## src/rtl/if_pkg.sv

```systemverilog
// if_pkg -- shared types for the instruction-fetch prefetch stage.
//   pc_mux_e      : redirect source select
//   fetch_entry_t : one prefetch-buffer entry {pc, instr}
//   if_state_e    : fetch FSM state
package if_pkg;

  typedef enum logic [1:0] {
    PC_INCR   = 2'b00,
    PC_JUMP   = 2'b01,
    PC_BRANCH = 2'b10,
    PC_BOOT   = 2'b11
  } pc_mux_e;

  typedef struct packed {
    logic [31:0] pc;
    logic [31:0] instr;
  } fetch_entry_t;

  typedef enum logic [1:0] {
    S_IDLE  = 2'b00,
    S_FETCH = 2'b01,
    S_HALT  = 2'b10
  } if_state_e;

endpackage

```

## src/rtl/if_prefetch_fifo.sv

```systemverilog
// if_prefetch_fifo -- registered prefetch buffer (no bypass).
//   clk_i, rstn_i : clock, async active-low reset
//   flush_i       : drop all entries (wins over push/pop)
//   push_i/data_i : write entry; accepted when not full or when popping
//   pop_i         : consume head entry
//   data_o        : head entry, zero when empty
//   empty_o/full_o/count_o : occupancy status
module if_prefetch_fifo
  import if_pkg::*;
#(
  parameter int unsigned DEPTH = 2
) (
  input  logic                     clk_i,
  input  logic                     rstn_i,
  input  logic                     flush_i,
  input  logic                     push_i,
  input  fetch_entry_t             data_i,
  input  logic                     pop_i,
  output fetch_entry_t             data_o,
  output logic                     empty_o,
  output logic                     full_o,
  output logic [$clog2(DEPTH):0]   count_o
);

  localparam int unsigned AW = $clog2(DEPTH);
  localparam logic [AW:0] FULL_CNT = DEPTH[AW:0];

  fetch_entry_t    mem_q [DEPTH];
  logic [AW-1:0]   rptr_q, wptr_q;
  logic [AW:0]     cnt_q;
  logic            do_push, do_pop;

  assign empty_o = (cnt_q == '0);
  assign full_o  = (cnt_q == FULL_CNT);
  assign count_o = cnt_q;
  assign do_pop  = pop_i && !empty_o;
  // Full + pop in the same cycle frees the slot being written.
  assign do_push = push_i && (!full_o || do_pop);

  always_ff @(posedge clk_i or negedge rstn_i) begin
    if (!rstn_i) begin
      rptr_q <= '0;
      wptr_q <= '0;
      cnt_q  <= '0;
    end else if (flush_i) begin
      rptr_q <= '0;
      wptr_q <= '0;
      cnt_q  <= '0;
    end else begin
      if (do_push) wptr_q <= wptr_q + 1'b1;
      if (do_pop)  rptr_q <= rptr_q + 1'b1;
      case ({do_push, do_pop})
        2'b10:   cnt_q <= cnt_q + 1'b1;
        2'b01:   cnt_q <= cnt_q - 1'b1;
        default: cnt_q <= cnt_q;
      endcase
    end
  end

  // Storage needs no reset: the head is masked to zero while empty.
  always_ff @(posedge clk_i) begin
    if (do_push && !flush_i) mem_q[wptr_q] <= data_i;
  end

  assign data_o = empty_o ? '0 : mem_q[rptr_q];

endmodule

```

## src/rtl/if_stage_prefetch.sv

```systemverilog
// if_stage_prefetch -- IF stage with in-order prefetch buffer.
//   clk_i, rstn_i        : clock, async active-low reset
//   instr_req_o/addr_o   : fetch request, word-aligned address
//   instr_gnt_i          : request accepted
//   instr_rvalid_i/rdata_i : in-order response
//   pc_set_i, pc_mux_i   : redirect strobe and source
//   jump_target_i, branch_target_i : redirect targets
//   id_ready_i           : ID consumes head entry
//   instr_valid_id_o, instr_rdata_id_o, pc_if_o : head entry to ID
//   instr_misaligned_o   : redirect target was not word-aligned
// Build option: define IF_ALIGN_CHECK_EN to flag misaligned redirect
// targets and halt fetching; otherwise targets are silently aligned.
module if_stage_prefetch
  import if_pkg::*;
#(
  parameter logic [31:0] BOOT_ADDR  = 32'h0000_0000,
  parameter int unsigned FIFO_DEPTH = 2
) (
  input  logic        clk_i,
  input  logic        rstn_i,
  output logic        instr_req_o,
  output logic [31:0] instr_addr_o,
  input  logic        instr_gnt_i,
  input  logic        instr_rvalid_i,
  input  logic [31:0] instr_rdata_i,
  input  logic        pc_set_i,
  input  logic [1:0]  pc_mux_i,
  input  logic [31:0] jump_target_i,
  input  logic [31:0] branch_target_i,
  input  logic        id_ready_i,
  output logic        instr_valid_id_o,
  output logic [31:0] instr_rdata_id_o,
  output logic [31:0] pc_if_o,
  output logic        instr_misaligned_o
);

  localparam int unsigned CW = $clog2(FIFO_DEPTH) + 1;
  localparam logic [CW-1:0] DEPTH_C = CW'(FIFO_DEPTH);

  if_state_e     state_q, state_d;
  logic [31:0]   fetch_addr_q;
  logic [31:0]   rsp_pc_q;       // PC of the next response that will be kept
  logic [CW-1:0] out_cnt_q, out_nxt;
  logic [CW-1:0] disc_cnt_q;
  logic [CW-1:0] fifo_cnt, credit;
  logic          fifo_empty, fifo_full;
  fetch_entry_t  head, push_entry;
  logic          req, gnt_acc, rv, push, pop, fetch_ok;
  logic [31:0]   tgt_raw, tgt;
  logic          misal_tgt;

  // ---------------- redirect target ----------------
  always_comb begin
    tgt_raw = BOOT_ADDR;
    case (pc_mux_e'(pc_mux_i))
      PC_INCR:   tgt_raw = fifo_empty ? fetch_addr_q : head.pc + 32'd4;
      PC_JUMP:   tgt_raw = jump_target_i;
      PC_BRANCH: tgt_raw = branch_target_i;
      default:   tgt_raw = BOOT_ADDR;
    endcase
  end

  assign tgt = tgt_raw & ~32'h3;
`ifdef IF_ALIGN_CHECK_EN
  assign misal_tgt = (tgt_raw[1:0] != 2'b00);
`else
  assign misal_tgt = 1'b0;
`endif

  // ---------------- request / response bookkeeping ----------------
  assign pop = !fifo_empty && id_ready_i;
  // A head leaving this cycle frees its slot, so back-to-back fetch
  // sustains one instruction per cycle even at depth 2.
  assign credit   = out_cnt_q + fifo_cnt - CW'(pop);
  assign fetch_ok = (credit < DEPTH_C) && (!fifo_full || pop);

  assign gnt_acc = req && instr_gnt_i;
  // Responses with nothing outstanding (stale after reset) are ignored.
  assign rv      = instr_rvalid_i && (out_cnt_q != '0);
  assign out_nxt = out_cnt_q + CW'(gnt_acc) - CW'(rv);
  assign push    = rv && (disc_cnt_q == '0) && !pc_set_i;

  assign push_entry.pc    = rsp_pc_q;
  assign push_entry.instr = instr_rdata_i;

  // ---------------- FSM ----------------
  always_comb begin
    state_d = state_q;
    req     = 1'b0;
    case (state_q)
      S_IDLE:  state_d = S_FETCH;
      S_FETCH: req = fetch_ok;
      S_HALT:  req = 1'b0;
      default: state_d = S_IDLE;
    endcase
    if (pc_set_i) state_d = misal_tgt ? S_HALT : S_FETCH;
  end

  always_ff @(posedge clk_i or negedge rstn_i) begin
    if (!rstn_i) begin
      state_q      <= S_IDLE;
      fetch_addr_q <= BOOT_ADDR;
      rsp_pc_q     <= BOOT_ADDR;
      out_cnt_q    <= '0;
      disc_cnt_q   <= '0;
    end else begin
      state_q   <= state_d;
      out_cnt_q <= out_nxt;
      if (pc_set_i) begin
        fetch_addr_q <= tgt;
        rsp_pc_q     <= tgt;
        // Everything still in flight (incl. a same-cycle grant) is stale.
        disc_cnt_q   <= out_nxt;
      end else begin
        if (gnt_acc) fetch_addr_q <= fetch_addr_q + 32'd4;
        if (push)    rsp_pc_q     <= rsp_pc_q + 32'd4;
        if (rv && disc_cnt_q != '0) disc_cnt_q <= disc_cnt_q - 1'b1;
      end
    end
  end

`ifdef IF_ALIGN_CHECK_EN
  logic misal_q;
  always_ff @(posedge clk_i or negedge rstn_i) begin
    if (!rstn_i)       misal_q <= 1'b0;
    else if (pc_set_i) misal_q <= misal_tgt;
  end
  assign instr_misaligned_o = misal_q;
`else
  assign instr_misaligned_o = 1'b0;
`endif

  // ---------------- prefetch buffer ----------------
  if_prefetch_fifo #(.DEPTH(FIFO_DEPTH)) u_fifo (
    .clk_i   (clk_i),
    .rstn_i  (rstn_i),
    .flush_i (pc_set_i),
    .push_i  (push),
    .data_i  (push_entry),
    .pop_i   (pop),
    .data_o  (head),
    .empty_o (fifo_empty),
    .full_o  (fifo_full),
    .count_o (fifo_cnt)
  );

  assign instr_req_o      = req;
  assign instr_addr_o     = fetch_addr_q;
  assign instr_valid_id_o = !fifo_empty;
  assign instr_rdata_id_o = head.instr;
  assign pc_if_o          = head.pc;

endmodule

```

## config.mk

```make
export PLATFORM = asap7
export DESIGN_NAME = if_stage_prefetch
export DESIGN_NICKNAME = d
export VERILOG_FILES = /design/src/rtl/if_pkg.sv /design/src/rtl/if_prefetch_fifo.sv /design/src/rtl/if_stage_prefetch.sv
export SDC_FILE = /design/constraint.sdc
export NUM_CORES = 1
export LEC_CHECK = 0
export BUFFER_PORTS_ARGS = -buffer_cell BUFx2_ASAP7_75t_R
export CAP_MARGIN = 10
export CORE_UTILIZATION = 40
export CORNER = BC
export DETAILED_ROUTE_END_ITERATION = 7
export MAX_ROUTING_LAYER = M5
export PLACE_DENSITY = 0.64
export SLEW_MARGIN = 40
export SYNTH_ARGS = -nofsm -noshare
export SYNTH_HDL_FRONTEND = slang
export SYNTH_HIERARCHICAL = 1
export SYNTH_MINIMUM_KEEP_SIZE = 0
export SYNTH_SLANG_ARGS = --single-unit
```

## constraint.sdc

```tcl
# times in ps, capacitances in fF
create_clock -name clk_i -period 380 [get_ports clk_i]
set_input_delay 38 -clock clk_i [delete_from_list [all_inputs] [get_ports clk_i]]
set_output_delay 38 -clock clk_i [all_outputs]
set_load 5 [all_outputs]
```

==> impl_metrics.yaml, run 1 <==
cts:
  htreeDepth: 4
  cts_setup_buffers: 0
  cts-root-buf: "BUFx4"
  clk_latency_ps: 68
  cts_tree: "built"
  hold_buffers: 76
  cts_made_buffers: 17
  cts-resized-gates: 0
  cts_buffer_depth: 2
  cts.clk_slew.worst_paths_ps: 15
  clock_sinks: 197
sta:
  fmax_ghz: 2.75
  setup_ws_ps: 16.9
  fin_crit_sh_pct: 95.6
  whs_ps: 4.80
  setup_tns_ps: 0
  hold_violations: 0
  fin_crit_ps: 363
  skew_ps: 4.89
  setup_viol: 0
  rsz0062_at_grt: "false"
  tightest_slew_ps: 169
  relSlewSlack_pct: 47.2
  slew_violations: 0
critical_path:
  critPathCaptureType: "register"
  crit_start: "u_fifo/rptr_q$_DFFE_PN0P_"
  worst-r2r-setup-slack_ps: 17
  critPathRequiredTime_ps: 433
  cp_max_fo: 30
  path_class: "reg -> reg"
  reg2reg_from: "u_fifo/rptr_q$_DFFE_PN0P_"
  startpoint_type: "register"
  crit_arrival_ps: 416
  r2r.worst_path.cells: 11
run_status:
  status: "finished, final reports clean"
min_path:
  hp-class: "in -> async"
detailed_routing:
  wl_mm: 4.45
  drt-initial-drc-count: 355
  ant_nets: 0
  drt-vias-per-instance: 7.53
  num_vias: 13400
  wire_per_inst_um: 2.50
  drcViolationCount: 0
  firstDrtPassIters: 4
synth:
  async_reset_ff_share_pct: 35.0
  synthDistinctLibCells: 50
  synth_ff_type: "DFFHQNx1"
  ys_ff_latch: 197
  seq_area_frac_synth_pct: 35.8
  synth_warnings: 33
  postSynthCellCount: 1328
  syn_avg_cell_area_um2: 0.133
  synth.cell_area_um2: 177
pwr:
  ir_drop_v: 0.00527
  power.total_w: 0.00304
  cellPowerDensity_nw_per_um2: 15100
  leakagePower_nw: 120
die:
  die-width_um: 23.0
  num_io_pins: 203
  rows: 77
  die_h_um: 23.0
  die_area_um2: 531
  initial_core_util_pct: 40.6
  core_area_um2: 437
cells_and_area:
  drive_above_1_share_pct: 42.1
  antennaDiodeCount: 0
  area_growth_pct: 14.0
  nets: 1721
placement:
  portBuffers: 195
  dpl.hpwl_mm: 3.10
  gp_congestion: 0.600
  dp_slack_ps: 31.2
grt:
  grt_overflow: 0
  grt_pass1_vias: 12200
  grt_pass1_wl_mm: 6.72
  grt_max_degree: 73
  grt_use_total_pct: 13.2
flow_run:
  cap_violations: 0
==> worst max-delay path, cell delays in order (launching register included) <==
cell,delay [ps]
DFFASRHQNx1,49
BUFx6f,23
BUFx6f,28
NAND2x1,15
OA211x2,29
AND4x1,33
AND5x1,32
AND4x1,27
AND5x1,31
OR4x1,16
AO22x1,18
AO221x2,20
==> layout by cell type (no fill, tap or decap), types with 20 or more instances in the layout <==
cell / synthesis / final
NOR2x1: 21 / 21
INVx1: 147 / 147
OR3x1: 29 / 29
TIEHIx1: 2 / 70
XNOR2x2: 35 / 35
AND3x1: 26 / 25
NAND2x1: 97 / 97
BUFx2: 58 / 272
AO21x2: 110 / 110
DFFHQNx1: 128 / 128
AND2x2: 24 / 24
AOI21x1: 143 / 143
DFFASRHQNx1: 69 / 69
OA21x2: 39 / 39
OR4x1: 20 / 20
AO21x1: 80 / 80
OA211x2: 86 / 86
==> cells by family (layout without fill, tap and decap cells) <==
kind of cell    after synthesis  count (layout)  synth area share (%)
compound gates              536             536                  33.8
simple gates                285             285                  15.0
buf+inv                     253             480                  10.4
flops                       197             197                  35.8
xor+xnor                     54              54                  4.89
other cells                   3              77                0.0741
==> final timing paths <==
path                                           endpoint
max                            rsp_pc_q[31]$_DFFE_PN0P_
max reg2reg                    rsp_pc_q[31]$_DFFE_PN0P_
min                              out_cnt_q[0]$_DFF_PN0_
max in group asynchronous  instr_addr_o[28]$_DFFE_PN0P_
min reg2reg                instr_addr_o[29]$_DFFE_PN0P_
min in group clk_i             rsp_pc_q[14]$_DFFE_PN0P_
==> layout make-up <==
class / instances / area (um^2)
Clock buffer: 19 / 4.04
Clock inverter: 12 / 1.98
Fill cell: 2253 / 235
Inverter: 149 / 6.58
Multi-Input combinational cell: 875 / 95.1
Sequential cell: 197 / 63.5
Tap cell: 154 / 4.49
Tie cell: 77 / 3.37
Timing Repair Buffer: 300 / 22.8
==> cell usage after synthesis, types with 26 or more instances <==
cell         number  area (um^2)
AND3x1           26         2.27
XNOR2x2          35         5.61
OA211x2          86         10.0
INVx1           147         6.43
DFFHQNx1        128         37.3
AO21x1           80         7.00
OA21x2           39         3.98
NAND2x1          97         8.49
DFFASRHQNx1      69         26.2
BUFx2            58         4.23
AOI21x1         143         16.7
AO21x2          110         11.2
OR3x1            29         2.54
==> power by group <==
part           internal [W]  switching [W]  leakage (nW)
Sequential          0.00114       0.000224          25.5
Clock              0.000330       0.000339          5.01
Combinational      0.000537       0.000472          89.3
Total               0.00201        0.00104           120
==> sequential cells by signal, summed over array words and instances, names as in the netlist <==
name / flops
u_fifo/mem_q: 128
u_fifo/rptr_q: 1
disc_cnt_q: 2
instr_addr_o: 30
u_fifo/count_o: 2
u_fifo/wptr_q: 1
rsp_pc_q: 30
out_cnt_q: 2
state_q: 1
==> per-stage QoR <==
| stage | util [%] | instance area, um^2 | std cells |
|---|---|---|---|
| after global routing | 46.2 | 202 | 1783 |
| after floorplan | - | 180 | 1402 |
| after CTS | 46.2 | 202 | 1782 |
| after global placement | 43.6 | 190 | 1675 |
| after detailed placement | 43.6 | 190 | 1675 |
| final | 46.2 | 202 | 1783 |
==> per-layer routing <==
layer / track usage, % / wire [um] / vias to the layer above / share of wire [%]
M1: - / - / 5140 / -
M2: 25.1 / 1900 / 7438 / 43
M3: 19.1 / 2030 / 777 / 46
M4: 3.94 / 451 / 67 / 10
M5: 1.53 / 64 / 0 / 1.4
M6: - / 0 / 0 / 0
M7: - / 0 / - / 0
(Power assumes the default switching activity.)
==> run 2, diff against run 1 <==
--- a/config.mk
+++ b/config.mk
@@ -11,10 +11,7 @@
 export CORNER = BC
 export DETAILED_ROUTE_END_ITERATION = 7
 export MAX_ROUTING_LAYER = M5
-export PLACE_DENSITY = 0.64
 export SLEW_MARGIN = 40
 export SYNTH_ARGS = -nofsm -noshare
 export SYNTH_HDL_FRONTEND = slang
-export SYNTH_HIERARCHICAL = 1
-export SYNTH_MINIMUM_KEEP_SIZE = 0
 export SYNTH_SLANG_ARGS = --single-unit
==> run 2 against run 1 <==
Worst setup slack improved by 18 ps. Count of clock-buffer cells in the layout increased by 1. Fmax increased by 5.1%. Die area decreased by 5.5%. Combinational power increased by 20%. Synthesized cell count decreased by 2.0%. Hold slack improved by 1.7 ps. Critical endpoint is now instr_addr_o[26]$_DFFE_PN0P_. Largest cell class unchanged.
==> impl_metrics.yaml, run 2 <==
sta:
  slew_violations: 0
  skew_ps: 5.11
  setup_ws_ps: 34.5
  tightest_slew_ps: 137
  hold_violations: 0
  rsz0062_at_grt: "false"
  fin_crit_sh_pct: 90.9
  setup_tns_ps: 0
  relSlewSlack_pct: 57.1
  setup_viol: 0
  fin_crit_ps: 346
  fmax_ghz: 2.89
cells_and_area:
  antennaDiodeCount: 0
  fillers: 2161
  regArea_um2: 62.3
  multi_input_area_um2: 89.3
  drive_above_1_share_pct: 40.0
  stdcell_count: 1731
  nets: 1673
  regMostFlops: "u_fifo.mem_q"
  final_common_cell: "BUFx2"
  final_cell_mix: "BUFx2 (262), AO21x1 (142), DFFHQNx1 (124)"
  area_growth_pct: 16.4
  largest_reg_flops: 124
min_path:
  min_to: "instr_addr_o[25]$_DFFE_PN0P_"
  min_from: "branch_target_i[25]"
  hp-class: "in -> reg"
  hold_depth: 3
cts:
  cts-root-buf: "BUFx4"
  cts.clk_slew.worst_paths_ps: 16
  clk_latency_ps: 67
  htreeDepth: 4
  clock_sinks: 193
  cts-resized-gates: 0
  cts_made_buffers: 17
  cts_buffer_depth: 2
  cts_setup_buffers: 0
  cts_tree: "built"
  hold_buffers: 69
run_status:
  status: "finished, final reports clean"
detailed_routing:
  ant_nets: 0
  firstDrtPassIters: 4
  num_vias: 13100
  drcViolationCount: 0
  wl_mm: 4.28
  drt-initial-drc-count: 346
  wire_per_inst_um: 2.47
  drt-vias-per-instance: 7.56
synth:
  synthDistinctLibCells: 45
  ys_ff_latch: 193
  synth_warnings: 1
  yosysTopAreaCellShare_pct: 21.7
  yosysMostFrequentCell: "AO21x1"
  yosys-top-cells-count: "AO21x1 (142), DFFHQNx1 (124), INVx1 (121)"
  async_reset_ff_share_pct: 35.8
  ys_top_cells_by_area: "DFFHQNx1 (22%), DFFASRHQNx1 (16%), AO21x1 (7.5%)"
  syn_avg_cell_area_um2: 0.128
  seq_area_frac_synth_pct: 37.4
  synth.cell_area_um2: 167
  synth_area_leader_cell: "DFFHQNx1"
  postSynthCellCount: 1302
  synth_ff_type: "DFFHQNx1"
grt:
  grt_use_total_pct: 13.3
  grt_pass1_vias: 11700
  grt_overflow: 0
  grt_max_degree: 59
  grt_pass1_wl_mm: 6.47
pwr:
  pwr-share-clk_pct: 21.0
  leakagePower_nw: 118
  p_int_w: 0.00211
  combPwrFrac_pct: 37.1
  ir_drop_v: 0.00445
  p_sw_w: 0.00116
  cellPowerDensity_nw_per_um2: 16800
  seqPwrFrac_pct: 41.9
  sw_frac_of_total_pct: 35.5
critical_path:
  r2r_end: "instr_addr_o[26]$_DFFE_PN0P_"
  crit_arrival_ps: 395
  reg2reg_from: "instr_addr_o[4]$_DFFE_PN0P_"
  cp_max_fo: 7
  path_class: "reg -> reg"
  startpoint_type: "register"
  cp_cell_sequence: "OR5x1 -> OR4x1 -> OR3x2 -> OR5x1 -> OR3x1 -> OR2x2 -> AO221x1 -> AOI22x1"
  cp_slowest_cell: "DFFASRHQNx1"
  worst-r2r-setup-slack_ps: 34
  critPathCaptureType: "register"
  cpMostUsedCell: "OR5x1"
  critPathRequiredTime_ps: 430
  crit_start: "instr_addr_o[4]$_DFFE_PN0P_"
  cpPeakStageDelay_ps: 57
  r2r.worst_path.cells: 8
die:
  core_area_um2: 412
  num_io_pins: 203
  die_area_um2: 502
  die_h_um: 22.4
  die-width_um: 22.4
  initial_core_util_pct: 40.4
  rows: 75
placement:
  dpl.hpwl_mm: 3.09
  dp_slack_ps: 43.8
  dp_cells: 1631
  gp_congestion: 0.633
  portBuffers: 193
flow_run:
  cap_violations: 0
run 2: cell types whose count changed after synthesis, sizes merged, moves of 17 or more:
cell | before | now
AOI21 | 143 | 45
INV | 149 | 122
AO21 | 190 | 142
AND2 | 26 | 78
BUF | 104 | 121
NAND2 | 97 | 118
OA21 | 39 | 86
NOR2 | 21 | 53
run 2: final cells by class:
class	instances	share of cell area [%]
Clock buffer	20	2.25
Clock inverter	11	1.16
Inverter	122	2.76
Multi-Input combinational cell	864	46.1
Sequential cell	193	32.1
Tap cell	150	2.26
Tie cell	75	1.69
Timing Repair Buffer	296	11.7
run 2: kinds of logic (layout without fill, tap and decap cells):
| family | Yosys count | in the layout | synth area share (%) |
|---|---|---|---|
| flip-flops | 193 | 193 | 37.4 |
| buffers and inverters | 243 | 449 | 8.95 |
| XOR/XNOR | 36 | 36 | 3.47 |
| AND/OR/NAND/NOR | 388 | 388 | 21.3 |
| AO/OA/AOI/OAI | 440 | 440 | 28.9 |
| other | 2 | 75 | 0.0525 |
run 2: worst max-delay path by stage:
stage | endpoint | slack, ps
4_1_cts | rsp_pc_q[26]$_DFFE_PN0P_ | 37
3_5_place_dp | instr_addr_o[26]$_DFFE_PN0P_ | 44
2_1_floorplan | rsp_pc_q[26]$_DFFE_PN0P_ | 56
6_report | instr_addr_o[26]$_DFFE_PN0P_ | 34
3_3_place_gp | rsp_pc_q[26]$_DFFE_PN0P_ | 45
5_1_grt | rsp_pc_q[26]$_DFFE_PN0P_ | 27
run 2: layer usage:
layer | GRT usage (%) | wire length (um) | up-vias
M3 | 19.4 | 1960 | 800
M4 | 2.39 | 359 | 109
M5 | 2.31 | 103 | 0
M1 | - | - | 4917
M2 | 25.9 | 1860 | 7253
M7 | - | 0 | -
M6 | - | 0 | 0
run 2: metrics by stage:
| step | hold slack, ps | utilization [%] | total power (W) | cell area (um^2) |
|---|---|---|---|---|
| floorplan | 21.1 | - | 0.00240 | 170 |
| global placement | 35.1 | 44.1 | 0.00257 | 182 |
| detailed placement | 35.5 | 44.2 | 0.00258 | 182 |
| CTS | 1.86 | 47.0 | 0.00328 | 194 |
| global route | 1.20 | 47.0 | 0.00337 | 194 |
| finish | 6.45 | 47.0 | 0.00327 | 194 |
run 2: power by group through the flow:
stage | Combinational, W | Sequential [W] | Clock, W
floorplan | 0.00104 | 0.00137 | 0
global placement | 0.00118 | 0.00139 | 0
detailed placement | 0.00119 | 0.00139 | 0
CTS | 0.00121 | 0.00137 | 0.000694
global route | 0.00127 | 0.00138 | 0.000715
finish | 0.00121 | 0.00137 | 0.000685
run 2: critical path: cells and delay by family (launching register included):
family           cells  cell delay (ps)
AND/OR/NAND/NOR      6              234
AO/OA/AOI/OAI        2               32
flip-flops           1               57
